==> src/rtl/keypad_entry_ctrl_if.sv <==
// Signal bundle between the keypad encoder / front panel / countdown timer (master)
// and keypad_entry_ctrl (slave).
interface keypad_entry_ctrl_if;
  logic [3:0]  bcd_in;
  logic        loadn;
  logic        start_n;
  logic        stop_n;
  logic        door_closed;
  logic        timer_zero;
  logic        enablen;
  logic [15:0] entry_time;
  logic        load_timer;
  logic        timer_run;
  logic        mag_on;
  logic        done;
  logic [2:0]  state;

  modport master (
    output bcd_in, loadn, start_n, stop_n, door_closed, timer_zero,
    input  enablen, entry_time, load_timer, timer_run, mag_on, done, state
  );

  modport slave (
    input  bcd_in, loadn, start_n, stop_n, door_closed, timer_zero,
    output enablen, entry_time, load_timer, timer_run, mag_on, done, state
  );
endinterface

==> src/rtl/keypad_entry_ctrl.sv <==
// Microwave keypad entry controller: captures BCD keys into an MM:SS entry register and
// sequences IDLE/ENTRY/COOK/PAUSE/DONE. Optional macro DEBOUNCE_EN adds a loadn low-time filter.
module keypad_entry_ctrl #(
  parameter int MAX_DIGITS      = 4,
  parameter int DEBOUNCE_CYCLES = 16,
  parameter int DONE_CYCLES     = 8
) (
  input logic                clk,
  input logic                rst,
  keypad_entry_ctrl_if.slave bus
);

  typedef enum logic [2:0] {
    S_IDLE  = 3'd0,
    S_ENTRY = 3'd1,
    S_COOK  = 3'd2,
    S_PAUSE = 3'd3,
    S_DONE  = 3'd4
  } state_t;

  localparam int CW  = $clog2(MAX_DIGITS + 1);
  localparam int DCW = $clog2(DONE_CYCLES + 1);

  function automatic logic is_bcd_digit(input logic [3:0] d);
    return (d <= 4'd9);
  endfunction

  state_t         state_r;
  state_t         state_nx;
  logic [1:0]     loadn_sync_r;
  logic [1:0]     start_sync_r;
  logic [1:0]     stop_sync_r;
  logic           loadn_synced_s;
  logic           start_s;
  logic           stop_s;
  logic           key_event_s;
  logic           accept_s;
  logic           key_drop_s;
  logic           shift_s;
  logic           entry_nonzero_s;
  logic           done_expired_s;
  logic [15:0]    entry_r;
  logic [CW-1:0]  digit_count_r;
  logic [DCW-1:0] done_cnt_r;
  logic           enablen_r;
  logic           load_timer_r;
  logic           timer_run_r;
  logic           mag_on_r;
  logic           done_r;
  logic           enablen_nx;
  logic           load_timer_nx;
  logic           timer_run_nx;
  logic           mag_on_nx;
  logic           done_nx;

  // Two-flop synchronisers for the asynchronous front-panel strobes.
  always_ff @(posedge clk or posedge rst) begin
    if (rst) begin
      loadn_sync_r <= 2'b11;
      start_sync_r <= 2'b11;
      stop_sync_r  <= 2'b11;
    end else begin
      loadn_sync_r <= {loadn_sync_r[0], bus.loadn};
      start_sync_r <= {start_sync_r[0], bus.start_n};
      stop_sync_r  <= {stop_sync_r[0], bus.stop_n};
    end
  end

  assign loadn_synced_s = loadn_sync_r[1];
  assign start_s        = ~start_sync_r[1];
  assign stop_s         = ~stop_sync_r[1];

`ifdef DEBOUNCE_EN
  localparam int DBW = $clog2(DEBOUNCE_CYCLES + 1);
  logic [DBW-1:0] deb_cnt_r;

  // Low-time counter: restarts on any high sample, saturates so a held key fires only once.
  always_ff @(posedge clk or posedge rst) begin
    if (rst) begin
      deb_cnt_r <= '0;
    end else if (loadn_synced_s) begin
      deb_cnt_r <= '0;
    end else if (deb_cnt_r != DBW'(DEBOUNCE_CYCLES)) begin
      deb_cnt_r <= deb_cnt_r + DBW'(1);
    end else begin
      deb_cnt_r <= deb_cnt_r;
    end
  end

  assign key_event_s = ~loadn_synced_s & (deb_cnt_r == DBW'(DEBOUNCE_CYCLES - 1));
`else
  logic loadn_prev_r;

  // Previous synced loadn, for falling-edge detection.
  always_ff @(posedge clk or posedge rst) begin
    if (rst) begin
      loadn_prev_r <= 1'b1;
    end else begin
      loadn_prev_r <= loadn_synced_s;
    end
  end

  assign key_event_s = loadn_prev_r & ~loadn_synced_s;
`endif

  // A start in ENTRY or any stop swallows a key arriving in the same cycle.
  assign accept_s        = key_event_s & ~enablen_r & ((state_r == S_IDLE) | (state_r == S_ENTRY));
  assign key_drop_s      = stop_s | (start_s & (state_r == S_ENTRY));
  assign shift_s         = accept_s & ~key_drop_s & is_bcd_digit(bus.bcd_in)
                           & (digit_count_r < CW'(MAX_DIGITS));
  assign entry_nonzero_s = |entry_r;
  assign done_expired_s  = (done_cnt_r == DCW'(DONE_CYCLES - 1));

  // State register.
  always_ff @(posedge clk or posedge rst) begin
    if (rst) begin
      state_r <= S_IDLE;
    end else begin
      state_r <= state_nx;
    end
  end

  // Next-state logic; stop is checked first everywhere except COOK, where a finished timer wins.
  always_comb begin
    state_nx = state_r;
    case (state_r)
      S_IDLE: begin
        if (shift_s) state_nx = S_ENTRY;
        else         state_nx = S_IDLE;
      end
      S_ENTRY: begin
        if (stop_s)                                          state_nx = S_IDLE;
        else if (start_s && bus.door_closed && entry_nonzero_s) state_nx = S_COOK;
        else                                                 state_nx = S_ENTRY;
      end
      S_COOK: begin
        if (bus.timer_zero)                     state_nx = S_DONE;
        else if (stop_s || !bus.door_closed)    state_nx = S_PAUSE;
        else                                    state_nx = S_COOK;
      end
      S_PAUSE: begin
        if (stop_s)                             state_nx = S_IDLE;
        else if (start_s && bus.door_closed)    state_nx = S_COOK;
        else                                    state_nx = S_PAUSE;
      end
      S_DONE: begin
        if (stop_s || done_expired_s) state_nx = S_IDLE;
        else                          state_nx = S_DONE;
      end
      default: state_nx = S_IDLE;
    endcase
  end

  // Output decode from the next state so every output is a flop aligned with state_r.
  always_comb begin
    enablen_nx    = 1'b1;
    load_timer_nx = 1'b0;
    timer_run_nx  = 1'b0;
    mag_on_nx     = 1'b0;
    done_nx       = 1'b0;
    case (state_nx)
      S_IDLE, S_ENTRY: begin
        enablen_nx = 1'b0;
      end
      S_COOK: begin
        timer_run_nx  = 1'b1;
        mag_on_nx     = 1'b1;
        load_timer_nx = (state_r == S_ENTRY);
      end
      S_PAUSE: begin
        enablen_nx = 1'b1;
      end
      S_DONE: begin
        done_nx = 1'b1;
      end
      default: begin
        enablen_nx = 1'b0;
      end
    endcase
  end

  // Registered outputs.
  always_ff @(posedge clk or posedge rst) begin
    if (rst) begin
      enablen_r    <= 1'b0;
      load_timer_r <= 1'b0;
      timer_run_r  <= 1'b0;
      mag_on_r     <= 1'b0;
      done_r       <= 1'b0;
    end else begin
      enablen_r    <= enablen_nx;
      load_timer_r <= load_timer_nx;
      timer_run_r  <= timer_run_nx;
      mag_on_r     <= mag_on_nx;
      done_r       <= done_nx;
    end
  end

  // Entry register: cleared whenever the machine rests in IDLE, shifts accepted digits otherwise.
  always_ff @(posedge clk or posedge rst) begin
    if (rst) begin
      entry_r       <= 16'h0000;
      digit_count_r <= '0;
    end else if (state_nx == S_IDLE) begin
      entry_r       <= 16'h0000;
      digit_count_r <= '0;
    end else if (shift_s) begin
      entry_r       <= {entry_r[11:0], bus.bcd_in};
      digit_count_r <= digit_count_r + CW'(1);
    end else begin
      entry_r       <= entry_r;
      digit_count_r <= digit_count_r;
    end
  end

  // Dwell counter for the DONE indication.
  always_ff @(posedge clk or posedge rst) begin
    if (rst) begin
      done_cnt_r <= '0;
    end else if (state_r == S_DONE) begin
      done_cnt_r <= done_cnt_r + DCW'(1);
    end else begin
      done_cnt_r <= '0;
    end
  end

  assign bus.enablen    = enablen_r;
  assign bus.load_timer = load_timer_r;
  assign bus.timer_run  = timer_run_r;
  assign bus.mag_on     = mag_on_r;
  assign bus.done       = done_r;
  assign bus.entry_time = entry_r;
  assign bus.state      = state_r;

endmodule

==> src/flat_wrapper.sv <==
// flat-port wrapper written by rule: the top's interface ports become plain ports
module keypad_entry_ctrl_flat 
#(
  parameter int MAX_DIGITS      = 4,
  parameter int DEBOUNCE_CYCLES = 16,
  parameter int DONE_CYCLES     = 8
)
  (clk, rst, bus_bcd_in, bus_loadn, bus_start_n, bus_stop_n, bus_door_closed, bus_timer_zero, bus_enablen, bus_entry_time, bus_load_timer, bus_timer_run, bus_mag_on, bus_done, bus_state);
  keypad_entry_ctrl_if bus_i ();
  input logic clk;
  input logic rst;
  input wire logic [$bits(bus_i.bcd_in)-1:0] bus_bcd_in;
  input wire logic [$bits(bus_i.loadn)-1:0] bus_loadn;
  input wire logic [$bits(bus_i.start_n)-1:0] bus_start_n;
  input wire logic [$bits(bus_i.stop_n)-1:0] bus_stop_n;
  input wire logic [$bits(bus_i.door_closed)-1:0] bus_door_closed;
  input wire logic [$bits(bus_i.timer_zero)-1:0] bus_timer_zero;
  output wire logic [$bits(bus_i.enablen)-1:0] bus_enablen;
  output wire logic [$bits(bus_i.entry_time)-1:0] bus_entry_time;
  output wire logic [$bits(bus_i.load_timer)-1:0] bus_load_timer;
  output wire logic [$bits(bus_i.timer_run)-1:0] bus_timer_run;
  output wire logic [$bits(bus_i.mag_on)-1:0] bus_mag_on;
  output wire logic [$bits(bus_i.done)-1:0] bus_done;
  output wire logic [$bits(bus_i.state)-1:0] bus_state;
  assign bus_i.bcd_in = bus_bcd_in;
  assign bus_i.loadn = bus_loadn;
  assign bus_i.start_n = bus_start_n;
  assign bus_i.stop_n = bus_stop_n;
  assign bus_i.door_closed = bus_door_closed;
  assign bus_i.timer_zero = bus_timer_zero;
  assign bus_enablen = bus_i.enablen;
  assign bus_entry_time = bus_i.entry_time;
  assign bus_load_timer = bus_i.load_timer;
  assign bus_timer_run = bus_i.timer_run;
  assign bus_mag_on = bus_i.mag_on;
  assign bus_done = bus_i.done;
  assign bus_state = bus_i.state;
  keypad_entry_ctrl #(.MAX_DIGITS(MAX_DIGITS), .DEBOUNCE_CYCLES(DEBOUNCE_CYCLES), .DONE_CYCLES(DONE_CYCLES)) u_core (.clk(clk), .rst(rst), .bus(bus_i));
endmodule
==> config.mk <==
export PLATFORM = asap7
export DESIGN_NAME = keypad_entry_ctrl_flat
export DESIGN_NICKNAME = d
export VERILOG_FILES = /design/src/rtl/keypad_entry_ctrl_if.sv /design/src/rtl/keypad_entry_ctrl.sv /design/src/flat_wrapper.sv
export SDC_FILE = /design/constraint.sdc
export NUM_CORES = 1
export LEC_CHECK = 0
export BUFFER_PORTS_ARGS = -buffer_cell BUFx4_ASAP7_75t_R
export CAP_MARGIN = 30
export CORE_UTILIZATION = 30
export CORNER = TC
export DETAILED_ROUTE_END_ITERATION = 7
export MAX_ROUTING_LAYER = M5
export PLACE_DENSITY = 0.62
export SYNTH_ARGS = -nofsm -noshare
export SYNTH_HDL_FRONTEND = slang
export SYNTH_SLANG_ARGS = --single-unit
==> constraint.sdc <==
# times in ps, capacitances in fF
create_clock -name clk -period 280 [get_ports clk]
set_input_delay 14 -clock clk [delete_from_list [all_inputs] [get_ports clk]]
set_output_delay 14 -clock clk [all_outputs]
set_load 1 [all_outputs]
==> run metrics, run 1 <==
status finished, final reports clean; synth warn 1; FF-to-FF Start u_core.bus.state[1]; Layout area overhead 33.6%; vias in the first global route 1826; global-route wire length before repair 800 microns; port bufs 34; register area share after synthesis around half; cell row count 34; clock latency on the worst-skew pair 53 ps; dpl hpwl 362 microns; Worst Hold Depth 4; mean post-synth cell area 0.146 sq um; clock skew approximately 5.3 ps; Placer Congestion 0.565; hold path start bus_timer_zero; Leakage 0.0303 uW; Die Y 11.4 microns; number of I/O pins 35; Worst Hold Path EP u_core.bus.done; cell taking the most area after synthesis DFFASRHQNx1; routed vias/inst 5.49; Final ANT Viol Nets 0; Comb power frac between 10% and 20%; final setup fails 0; via count 1868; Sw Share around a third; CP arrival 321 ps; Inserted Diodes 0; Root Buffer BUFx2; PwrDens 6840 nW/um^2; flop2flop setup slack 8 ps; Worst Path Required roughly 330 ps; kind of critical path flop to flop; type of the tightest min-delay check input port to flop; Routed WL between 400 and 500 microns; RR Endpoint u_core.bus.entry_time[5]; Yosys cell types 26; Worst setup EP type flop; max-cap viol count 0; Clock power frac 42.7%; maximum root-to-sink buffer count 2; area share of the largest cell type after synthesis about half; GRT Total Usage 6.36%; fin crit period 272 ps; VDD IR-drop max around 2.2 mV; DRT Pass-1 Iters 3; unrepaired setup endpoints after global routing no; Flop pwr share between 30% and 40%; CTS buffer count 5; Die Area 130 sq um; Place WS 9.87 ps; drt drc 0; Final Max Slew Viols 0; CTS tree done; CP Launch Type flop; endpoints failing hold 0; relative slew slack about 80%; P_sw 77.3 uW; post-synthesis register bit count 36; Int Pwr 164 uW; Synth Instances around 180; clk slew on worst S/H paths around 36 ps; Final Net Count 282; FMAX 3670 MHz; 1st-iter DRT viols 43; Die X 11.4 microns; post-route clock period utilization between 90% and 100%; R2R cell count 6; largest net degree at the start of global routing 37; Setup TNS Final 0 ps; Netlist Area Pre-Place between 20 and 30 sq um; final worst setup slack 7.60 ps; # resized after CTS 0; main area contributors after synthesis DFFASRHQNx1 (52%), OA211x2 (8.0%), AO21x1 (6.6%); routed len/inst 1.43 microns; share of cells above drive strength 1 between 30% and 40%; CTS Sinks 36; Starting Density 30.8%; H-Tree Depth 2; Core ar. 85.8 sq um; Critical Path Fanout Max 19; global route overflow 0; slew of the pin with the lowest slew margin about 63 ps
[cell usage in the layout, fill, tap and decap left out, types with 2 or more instances in the layout]
| cell type | synthesis | layout |
|---|---|---|
| DFFASRHQNx1 | 36 | 36 |
| TIEHIx1 | 1 | 36 |
| INVx1 | 34 | 34 |
| BUFx4 | 0 | 34 |
| AO21x1 | 20 | 20 |
| OA211x2 | 18 | 18 |
| NAND2x1 | 17 | 17 |
| BUFx2 | 8 | 17 |
| BUFx3 | 0 | 11 |
| OR2x2 | 5 | 5 |
| AND3x1 | 4 | 4 |
| AND2x2 | 4 | 4 |
| OAI21x1 | 4 | 4 |
| AND4x1 | 4 | 4 |
| OA21x2 | 4 | 4 |
| OR3x1 | 3 | 3 |
| NOR2x1 | 3 | 3 |
| BUFx6f | 2 | 3 |
| AOI21x1 | 2 | 2 |
| AND2x4 | 2 | 2 |
| XNOR2x2 | 2 | 2 |
| AND5x1 | 2 | 2 |
| BUFx10 | 0 | 2 |
[power groups by stage]
stage               Clock (uW)  Combinational (uW)  Sequential (uW)
floorplan                    0                30.3             98.3
CTS                        105                41.8             95.9
global route               109                45.2             95.9
finish                     103                42.7             95.7
global placement             0                38.8             99.2
detailed placement           0                39.0             99.2
[worst max-delay path by stage]
stage | from | to | slack [ps]
after detailed placement | u_core.stop_sync_r[1] | u_core.digit_count_r[1] | 10
after floorplan | u_core.bus.done | u_core.bus.entry_time[1] | -11
after global placement | u_core.stop_sync_r[1] | u_core.bus.entry_time[2] | 15
after global routing | u_core.bus.state[1] | u_core.bus.entry_time[3] | 0.7
after CTS | u_core.stop_sync_r[1] | u_core.bus.entry_time[2] | 2
final | u_core.bus.state[1] | u_core.bus.entry_time[5] | 8
[state kept, by name (all words and copies together), names as in the netlist]
signal,cells
u_core.done_cnt_r,4
u_core.start_sync_r,2
u_core.digit_count_r,3
u_core.bus.timer_run,1
u_core.loadn_prev_r,1
u_core.bus.entry_time,16
u_core.bus.load_timer,1
u_core.bus.enablen,1
u_core.stop_sync_r,2
u_core.bus.done,1
u_core.bus.state,2
u_core.loadn_sync_r,2
[repair_timing]
action,4_1_cts,5_1_grt
endpoints found under the setup margin,0,16
hold buffers,12,0
hold endpoints to repair,41,0
setup buffers,0,2
[Yosys cell counts]
cell type	n
TIEHIx1	1
AND2x4	2
INVx1	34
AO221x1	1
AND3x1	4
AND5x1	2
AO21x1	20
OR2x2	5
OA211x2	18
BUFx6f	2
OA21x2	4
BUFx12f	1
DFFASRHQNx1	36
OR3x1	3
XOR2x2	1
BUFx4f	1
NOR2x1	3
BUFx2	8
AOI21x1	2
AND2x2	4
OA22x2	1
OAI21x1	4
AND4x1	4
NOR3x1	1
XNOR2x2	2
NAND2x1	17
[area by class of cell]
type                       instances  area [sq um]
fill                             438          50.5
timing repair buffer              60          5.74
sequential                        36          13.6
clock inverter                     1         0.102
clock buffer                       7         0.773
inverter                          34          1.49
multi-input combinational         98          9.97
tie                               36          1.57
tap                               68          1.98
[through the flow]
stage | total power (uW) | utilization [%] | area, sq um | std cells | hold WS (ps)
floorplan | 129 | - | 27.9 | 216 | 3.62
global placement | 138 | 38.9 | 33.4 | 318 | 26.5
detailed placement | 138 | 38.9 | 33.4 | 318 | 26.6
CTS | 243 | 40.9 | 35.1 | 338 | 2.11
global route | 250 | 41.1 | 35.3 | 340 | 0.431
finish | 241 | 41.1 | 35.3 | 340 | 3.99
[critical path: stages (launching register included)]
cell and delay (ps):
DFFASRHQNx1 70, AND2x4 28, OA211x2 43, AND2x4 29
AO221x1 34, BUFx6f 26, OA211x2 34
[per-layer routing]
layer	vias to the layer above	global-route usage, %	wire length (microns)
M2	1028	10.5	197
M6	0	-	0
M3	85	9.87	235
M7	-	-	0
M4	23	1.69	33
M1	732	-	-
M5	0	1.79	20
[logic make-up (layout without fill, tap and decap cells)]
logic type      Yosys count  after routing  synth area share, %
flops                    36             36                 51.7
xor+xnor                  3              3                 1.82
other cells               1             36                0.166
buf+inv                  46            102                 10.4
compound gates           50             50                 19.9
simple gates             45             45                 16.1
No activity file was read; power rests on OpenSTA's default activity.
==> run 2, diff against run 1 <==
- CORE_UTILIZATION: 30 -> 51
- PLACE_DENSITY: 0.62 -> 0.89
==> run 2 against run 1 <==
Compared with the run above:
- hold slack got worse by 0.51 ps
- total power decreased by 10%
- design area decreased by 2.6%
- flip-flop and latch count unchanged
- clock-buffer cell count decreased by 2
- first-iteration DRC count decreased by 33%
- die area decreased by 35%
==> run metrics, run 2 (synthesis gave the netlist of run 1 again) <==
Final Net Count 280 (was 282); status finished, final reports clean (unchanged); max-cap viol count 0 (unchanged); R2R cell count 6 (unchanged); Core ar. 50.0 sq um (was 85.8 sq um); largest net degree at the start of global routing 21 (was 37); final worst setup slack 3.20 ps (was 7.60 ps); CTS tree done (unchanged); fin crit period 277 ps (was 272 ps); Worst setup startpoint u_core.bus.state[1] (unchanged); port bufs 34 (unchanged); RR Endpoint u_core.bus.entry_time[3] (was u_core.bus.entry_time[5]); Leakage 0.0294 uW (was 0.0303 uW); GRT Total Usage 9.48% (was 6.36%); final setup fails 0 (unchanged); Worst Path Required 330 ps (was 328 ps); Clock power frac 36.9% (was 42.7%); Starting Density 52.8% (was 30.8%); most congested layer reported by global routing M2 (unchanged); maximum root-to-sink buffer count 2 (unchanged); Layout area overhead 30.1% (was 33.6%); clock skew 4.88 ps (was 5.31 ps); via count 1854 (was 1868); crit path cell chain AND2x4 > OA211x2 > AND2x4 > AO221x1 > BUFx6f > OA211x2 (unchanged); relative slew slack 62.1% (was 80.2%); Die Y 9.20 microns (was 11.4 microns); vias in the first global route 1824 (was 1826); Flop pwr share 44.1% (was 39.6%); max reg flops 16 (unchanged); type of the tightest min-delay check input port to async pin (was input port to flop); fin util 68.6% (was 41.1%); global-route wire length before repair 806 microns (was 800 microns); M2 usage 15.2% (was 10.5%); slowest CP cell DFFASRHQNx1 (unchanged); flop2flop setup slack 3 ps (was 8 ps); FF-to-FF Start u_core.bus.state[1] (unchanged); Root Buffer BUFx2 (unchanged); slew of the pin with the lowest slew margin 121 ps (was 63.2 ps); drt drc 0 (unchanged); Final Hold Slack 3.47 ps (was 3.99 ps); M4 Usage GRT 1.90% (was 1.69%); CTS buffer count 5 (unchanged); clock latency on the worst-skew pair 54 ps (was 53 ps); Die X 9.20 microns (was 11.4 microns); share of cells above drive strength 1 38.5% (was 38.6%); Sw Share 37.0% (was 32.0%); dpl hpwl 364 microns (was 362 microns); Int Pwr 137 uW (was 164 uW); Die Area 84.5 sq um (was 130 sq um); setup repair bufs after CTS 0 (unchanged); routed vias/inst 5.76 (was 5.49); DRT M2 WL 153 microns (was 197 microns); unrepaired setup endpoints after global routing no (unchanged); 1st-iter DRT viols 29 (was 43); H-Tree Depth 2 (unchanged); M3 WL 256 microns (was 235 microns); Routed WL 468 microns (was 487 microns); CP Launch Type flop (unchanged); P_sw 80.5 uW (was 77.3 uW); global route overflow 0 (unchanged); M4 WL 34 microns (was 33 microns); number of I/O pins 35 (unchanged); clk slew on worst S/H paths 37 ps (was 36 ps); Setup TNS Final 0 ps (unchanged); Placer Congestion 0.558 (was 0.565); Critical Path Fanout Max 19 (unchanged); Comb power frac 19.0% (was 17.7%); CTS Sinks 36 (unchanged); GR Layer Usage M3 15.2% (was 9.87%); Worst setup endpoint u_core.bus.entry_time[3] (was u_core.bus.entry_time[5]); FMAX 3610 MHz (was 3670 MHz); Inserted Diodes 0 (unchanged); PwrDens 6320 nW/um^2 (was 6840 nW/um^2); CP max stage delay 79 ps (was 70 ps); endpoints failing hold 0 (unchanged); DRT Pass-1 Iters 4 (was 3); most frequent cells in the layout DFFASRHQNx1 (36), TIEHIx1 (36), INVx1 (34), BUFx4 (34), AO21x1 (20) (unchanged); kind of critical path flop to flop (unchanged); Worst setup EP type flop (unchanged); Place WS -7.50 ps (was 9.87 ps); VDD IR-drop max 1.73 mV (was 2.21 mV); routed len/inst 1.45 microns (was 1.43 microns); CP arrival 327 ps (was 321 ps); Final Max Slew Viols 0 (unchanged); Final ANT Viol Nets 0 (unchanged); post-route clock period utilization 98.9% (was 97.3%); cell row count 26 (was 34)
run 2: cell type report:
| type | instances | area [sq um] |
|---|---|---|
| well taps | 52 | 1.52 |
| clock inverters | 3 | 0.277 |
| inverters | 34 | 1.49 |
| flip-flops and latches | 36 | 13.6 |
| repair buffers | 58 | 5.45 |
| multi-input cells | 98 | 10.0 |
| clock buffers | 5 | 0.365 |
| fillers | 254 | 15.7 |
| tie cells | 36 | 1.57 |
run 2: worst min path at each step:
stage	cells after the start	end	start
2_1_floorplan	0	u_core.loadn_sync_r[0]	bus_loadn
3_3_place_gp	1	u_core.stop_sync_r[0]	bus_stop_n
3_5_place_dp	1	u_core.loadn_sync_r[0]	bus_loadn
4_1_cts	3	u_core.digit_count_r[2]	rst
5_1_grt	3	u_core.digit_count_r[2]	rst
6_report	3	u_core.bus.load_timer	rst
run 2: critical path: cells and delay by family, from the launching register on:
family,cells,cell delay (ps)
DFF,1,79
buffers and inverters,1,25
AOI/OAI and AO/OA,3,109
and+or+nand+nor,2,55
run 2: metal layers:
metal | vias up | share of wire (%)
M1 | 728 | -
M2 | 996 | 33
M3 | 104 | 55
M4 | 26 | 7.3
M5 | 0 | 5.1
M6 | 0 | 0
M7 | - | 0
run 2: metrics by stage:
| step | instances | power, uW | area [sq um] |
|---|---|---|---|
| after floorplan | 216 | 129 | 27.9 |
| after global placement | 302 | 137 | 32.8 |
| after detailed placement | 302 | 138 | 32.8 |
| after CTS | 322 | 218 | 34.4 |
| after global routing | 322 | 226 | 34.4 |
| final | 322 | 217 | 34.4 |
run 2: what timing repair did:
action                                 in CTS  in global routing
setup endpoints to repair                  20                 10
gates resized for setup                     1                  0
pin swaps                                   0                  1
gates cloned                                0                  0
endpoints found under the hold margin       9                  0
hold buffers                               12                  0
run 2: power groups by stage:
stage                     Combinational, uW  Clock (uW)  Sequential [uW]
after floorplan                        30.3           0             98.3
after global placement                 37.8           0             99.1
after detailed placement               38.3           0             99.2
after CTS                              41.1        81.5             95.8
after global routing                   43.6        86.3             95.9
final                                  41.3        80.1             95.8
==> run 3, diff against run 2 <==
- ABC_AREA: unset -> 1
- PLACE_DENSITY: 0.89 -> 0.88
==> run 3 against run 2 <==
Compared with the run above:
- design area is 10% higher
- global-route usage shrank 0.20 points
- non-clock buffer count grew 5
- largest power group unchanged
- register-to-register slack better by 3 ps
- hold slack worse by 0.69 ps
- sequential share of layout area down 3.6 points
- wire length is 2.6% higher
- worst setup slack improved by 2.6 ps
- synthesized area is 10% higher
- fmax rose by 0.94%
- critical endpoint is now u_core.bus.entry_time[7]
- first-iteration DRC count down 72%
- flip-flop and latch count unchanged
==> run metrics, run 3 <==
1st-iter DRT viols 8 (was 29); mean post-synth cell area 0.140 sq um (was 0.146 sq um); register area share after synthesis 46.8% (was 51.7%); CTS buffer count 5 (unchanged); CTS Sinks 36 (unchanged); vias in the first global route 1919 (was 1824); xor/xnor share of the synthesized area 1.65% (was 1.82%); Yosys cell types 31 (was 26); Placer Congestion 0.563 (was 0.558); Die Area 91.4 sq um (was 84.5 sq um); most frequent cells in the layout INVx1 (36), DFFASRHQNx1 (36), TIEHIx1 (36) (was DFFASRHQNx1 (36), TIEHIx1 (36), INVx1 (34), BUFx4 (34), AO21x1 (20)); main combinational cell family by area after synthesis simple AND/OR/NAND/NOR gates (was compound AO/OA/AOI/OAI gates); Synth Flop Type DFFASRHQNx1 (unchanged); Compound-Gate Fraction of Synth Area 16.8% (was 19.9%); endpoints failing hold 0 (unchanged); slowest CP cell DFFASRHQNx1 (unchanged); Final Net Count 314 (was 280); global route overflow 0 (unchanged); Die Y 9.56 microns (was 9.20 microns); number of I/O pins 35 (unchanged); status finished, final reports clean (unchanged); fraction of registers with async set/reset 100% (unchanged); clk slew on worst S/H paths 32 ps (was 37 ps); Leakage 0.0316 uW (was 0.0294 uW); slew of the pin with the lowest slew margin 65.7 ps (was 121 ps); Final ANT Viol Nets 0 (unchanged); Layout area overhead 29.7% (was 30.1%); clock latency on the worst-skew pair 53 ps (was 54 ps); via count 1948 (was 1854); clock skew 5.57 ps (was 4.88 ps); cell row count 27 (was 26); Synth Instances 208 (was 181); Worst Path Required 314 ps (was 330 ps); post-route clock period utilization 97.9% (was 98.9%); largest net degree at the start of global routing 17 (was 21); Inserted Diodes 0 (unchanged); Finished Cell Area 37.8 sq um (was 34.4 sq um); Worst setup endpoint u_core.bus.entry_time[7] (was u_core.bus.entry_time[3]); top post-synthesis cells by count DFFASRHQNx1 (36), INVx1 (36), NAND2x1 (35), AOI21x1 (23) (was DFFASRHQNx1 (36), INVx1 (34), AO21x1 (20), OA211x2 (18), NAND2x1 (17)); dpl hpwl 368 microns (was 364 microns); CP max stage delay 83 ps (was 79 ps); RR Endpoint u_core.bus.entry_time[7] (was u_core.bus.entry_time[3]); Die X 9.56 microns (was 9.20 microns); largest delay contributor family on the critical path flip-flops (was compound AO/OA/AOI/OAI gates); FMAX 3650 MHz (was 3610 MHz); cell taking the most area after synthesis DFFASRHQNx1 (unchanged); post-synthesis register bit count 36 (unchanged); CP arrival 308 ps (was 327 ps); crit path cell chain BUFx3 > INVx3 > OR3x2 > NOR2x1 > AO21x2 > NOR2x2 > AOI21x1 (was AND2x4 > OA211x2 > AND2x4 > AO221x1 > BUFx6f > OA211x2); Starting Density 53.3% (was 52.8%); CP Launch Type flop (unchanged); port bufs 34 (unchanged); Core ar. 54.7 sq um (was 50.0 sq um); H-Tree Depth 2 (unchanged); area share of the largest cell type after synthesis 46.8% (was 51.7%); PwrDens 5600 nW/um^2 (was 6320 nW/um^2); GRT Total Usage 9.28% (was 9.48%); routed vias/inst 5.46 (was 5.76); Final Max Slew Viols 0 (unchanged); Crit. path cell count 7 (was 6); Critical Path Fanout Max 10 (was 19); DRT Pass-1 Iters 3 (was 4); routed len/inst 1.34 microns (was 1.45 microns); flop2flop setup slack 6 ps (was 3 ps); Crit path buffers/inverters 2 (was 1); share of cells above drive strength 1 35.6% (was 38.5%); drt drc 0 (unchanged); Routed WL 480 microns (was 468 microns); Worst setup EP type flop (unchanged); synth warn 1 (unchanged); main area contributors after synthesis DFFASRHQNx1 (47%), NAND2x1 (11%), AOI21x1 (9.2%) (was DFFASRHQNx1 (52%), OA211x2 (8.0%), AO21x1 (6.6%)); fin util 69.1% (was 68.6%); area share of fa/ha/maj cells after synthesis 0% (unchanged); Netlist Area Pre-Place 29.1 sq um (was 26.4 sq um); relative slew slack 79.5% (was 62.1%); global-route wire length before repair 813 microns (was 806 microns); Worst setup startpoint u_core.bus.state[1] (unchanged); Root Buffer BUFx2 (unchanged); final setup fails 0 (unchanged); R2R cell count 7 (was 6); maximum root-to-sink buffer count 2 (unchanged); max reg flops 16 (unchanged); simple-gate portion of the synthesized area 24.1% (was 16.1%); max-cap viol count 0 (unchanged); FF-to-FF Start u_core.bus.state[1] (unchanged); Post-DP Area 35.5 sq um (was 32.8 sq um); unrepaired setup endpoints after global routing yes (was no); CTS tree done (unchanged); VDD IR-drop max 1.88 mV (was 1.73 mV); kind of critical path flop to flop (unchanged); fin crit period 274 ps (was 277 ps); type of the tightest min-delay check input port to flop (was input port to async pin)
-- run 3: area by class of cell --
cell class / instances / area, sq um
flip-flops and latches: 36 / 13.6
tie cells: 36 / 1.57
multi-input cells: 121 / 12.5
well taps: 54 / 1.57
clock inverters: 1 / 0.0875
clock buffers: 6 / 0.569
fillers: 303 / 16.9
inverters: 40 / 1.90
repair buffers: 63 / 5.92
-- run 3: where the power goes --
part           switching, uW  internal (uW)
combinational           19.9           12.8
clock                   51.0           34.9
sequential              2.01           90.8
total                   73.0            139
-- run 3: layer usage --
metal / track usage (%) / wire length (microns)
M7: - / 0
M6: - / 0
M5: 2.83 / 21
M4: 2.02 / 38
M3: 15.5 / 259
M2: 14.2 / 161
-- run 3: cells by family (layout without fill, tap and decap cells) --
kind of cell           count (synthesis)  count (layout)
buffers and inverters                 51             110
AO/OA/AOI/OAI                         44              44
XOR/XNOR                               3               3
AND/OR/NAND/NOR                       73              74
flip-flops                            36              36
other                                  1              36
-- run 3: worst min path at each step --
stage | start | endpoint | slack (ps) | cells past startpoint
after global placement | bus_start_n | u_core.start_sync_r[0] | 26 | 1
after CTS | bus_bcd_in[0] | u_core.bus.entry_time[0] | 0.3 | 4
final | bus_bcd_in[2] | u_core.bus.entry_time[2] | 3 | 4
after detailed placement | bus_loadn | u_core.loadn_sync_r[0] | 27 | 1
after floorplan | bus_loadn | u_core.loadn_sync_r[0] | 4 | 0
after global routing | bus_bcd_in[2] | u_core.bus.entry_time[2] | 0.5 | 4
-- run 3: timing repair --
item / in CTS / in global routing
hold buffers: 11 / 3
setup buffers: 5 / 0
pin swaps: 1 / 3
gates cloned: 1 / 0
endpoints found under the hold margin: 8 / 3
endpoints found under the setup margin: 20 / 13
gates resized for setup: 1 / 0
-- run 3: metrics by stage --
stage,power [uW],TNS [ps],hold WS [ps],instances,worst slack (ps)
2_1_floorplan,117,0,3.62,243,10.4
3_3_place_gp,125,-135,26.5,330,-7.60
3_5_place_dp,125,-160,26.6,330,-9.76
4_1_cts,212,0,0.250,354,6.16
5_1_grt,220,-8.15,0.533,357,-1.40
6_report,212,0,2.78,357,5.79
-- run 3: worst register-to-register path, stage delays in order, from the launching register on --
cell and delay (ps):
DFFASRHQNx1 83, BUFx3 32, INVx3 7, OR3x2 36
NOR2x1 11, AO21x2 31, NOR2x2 33, AOI21x1 24
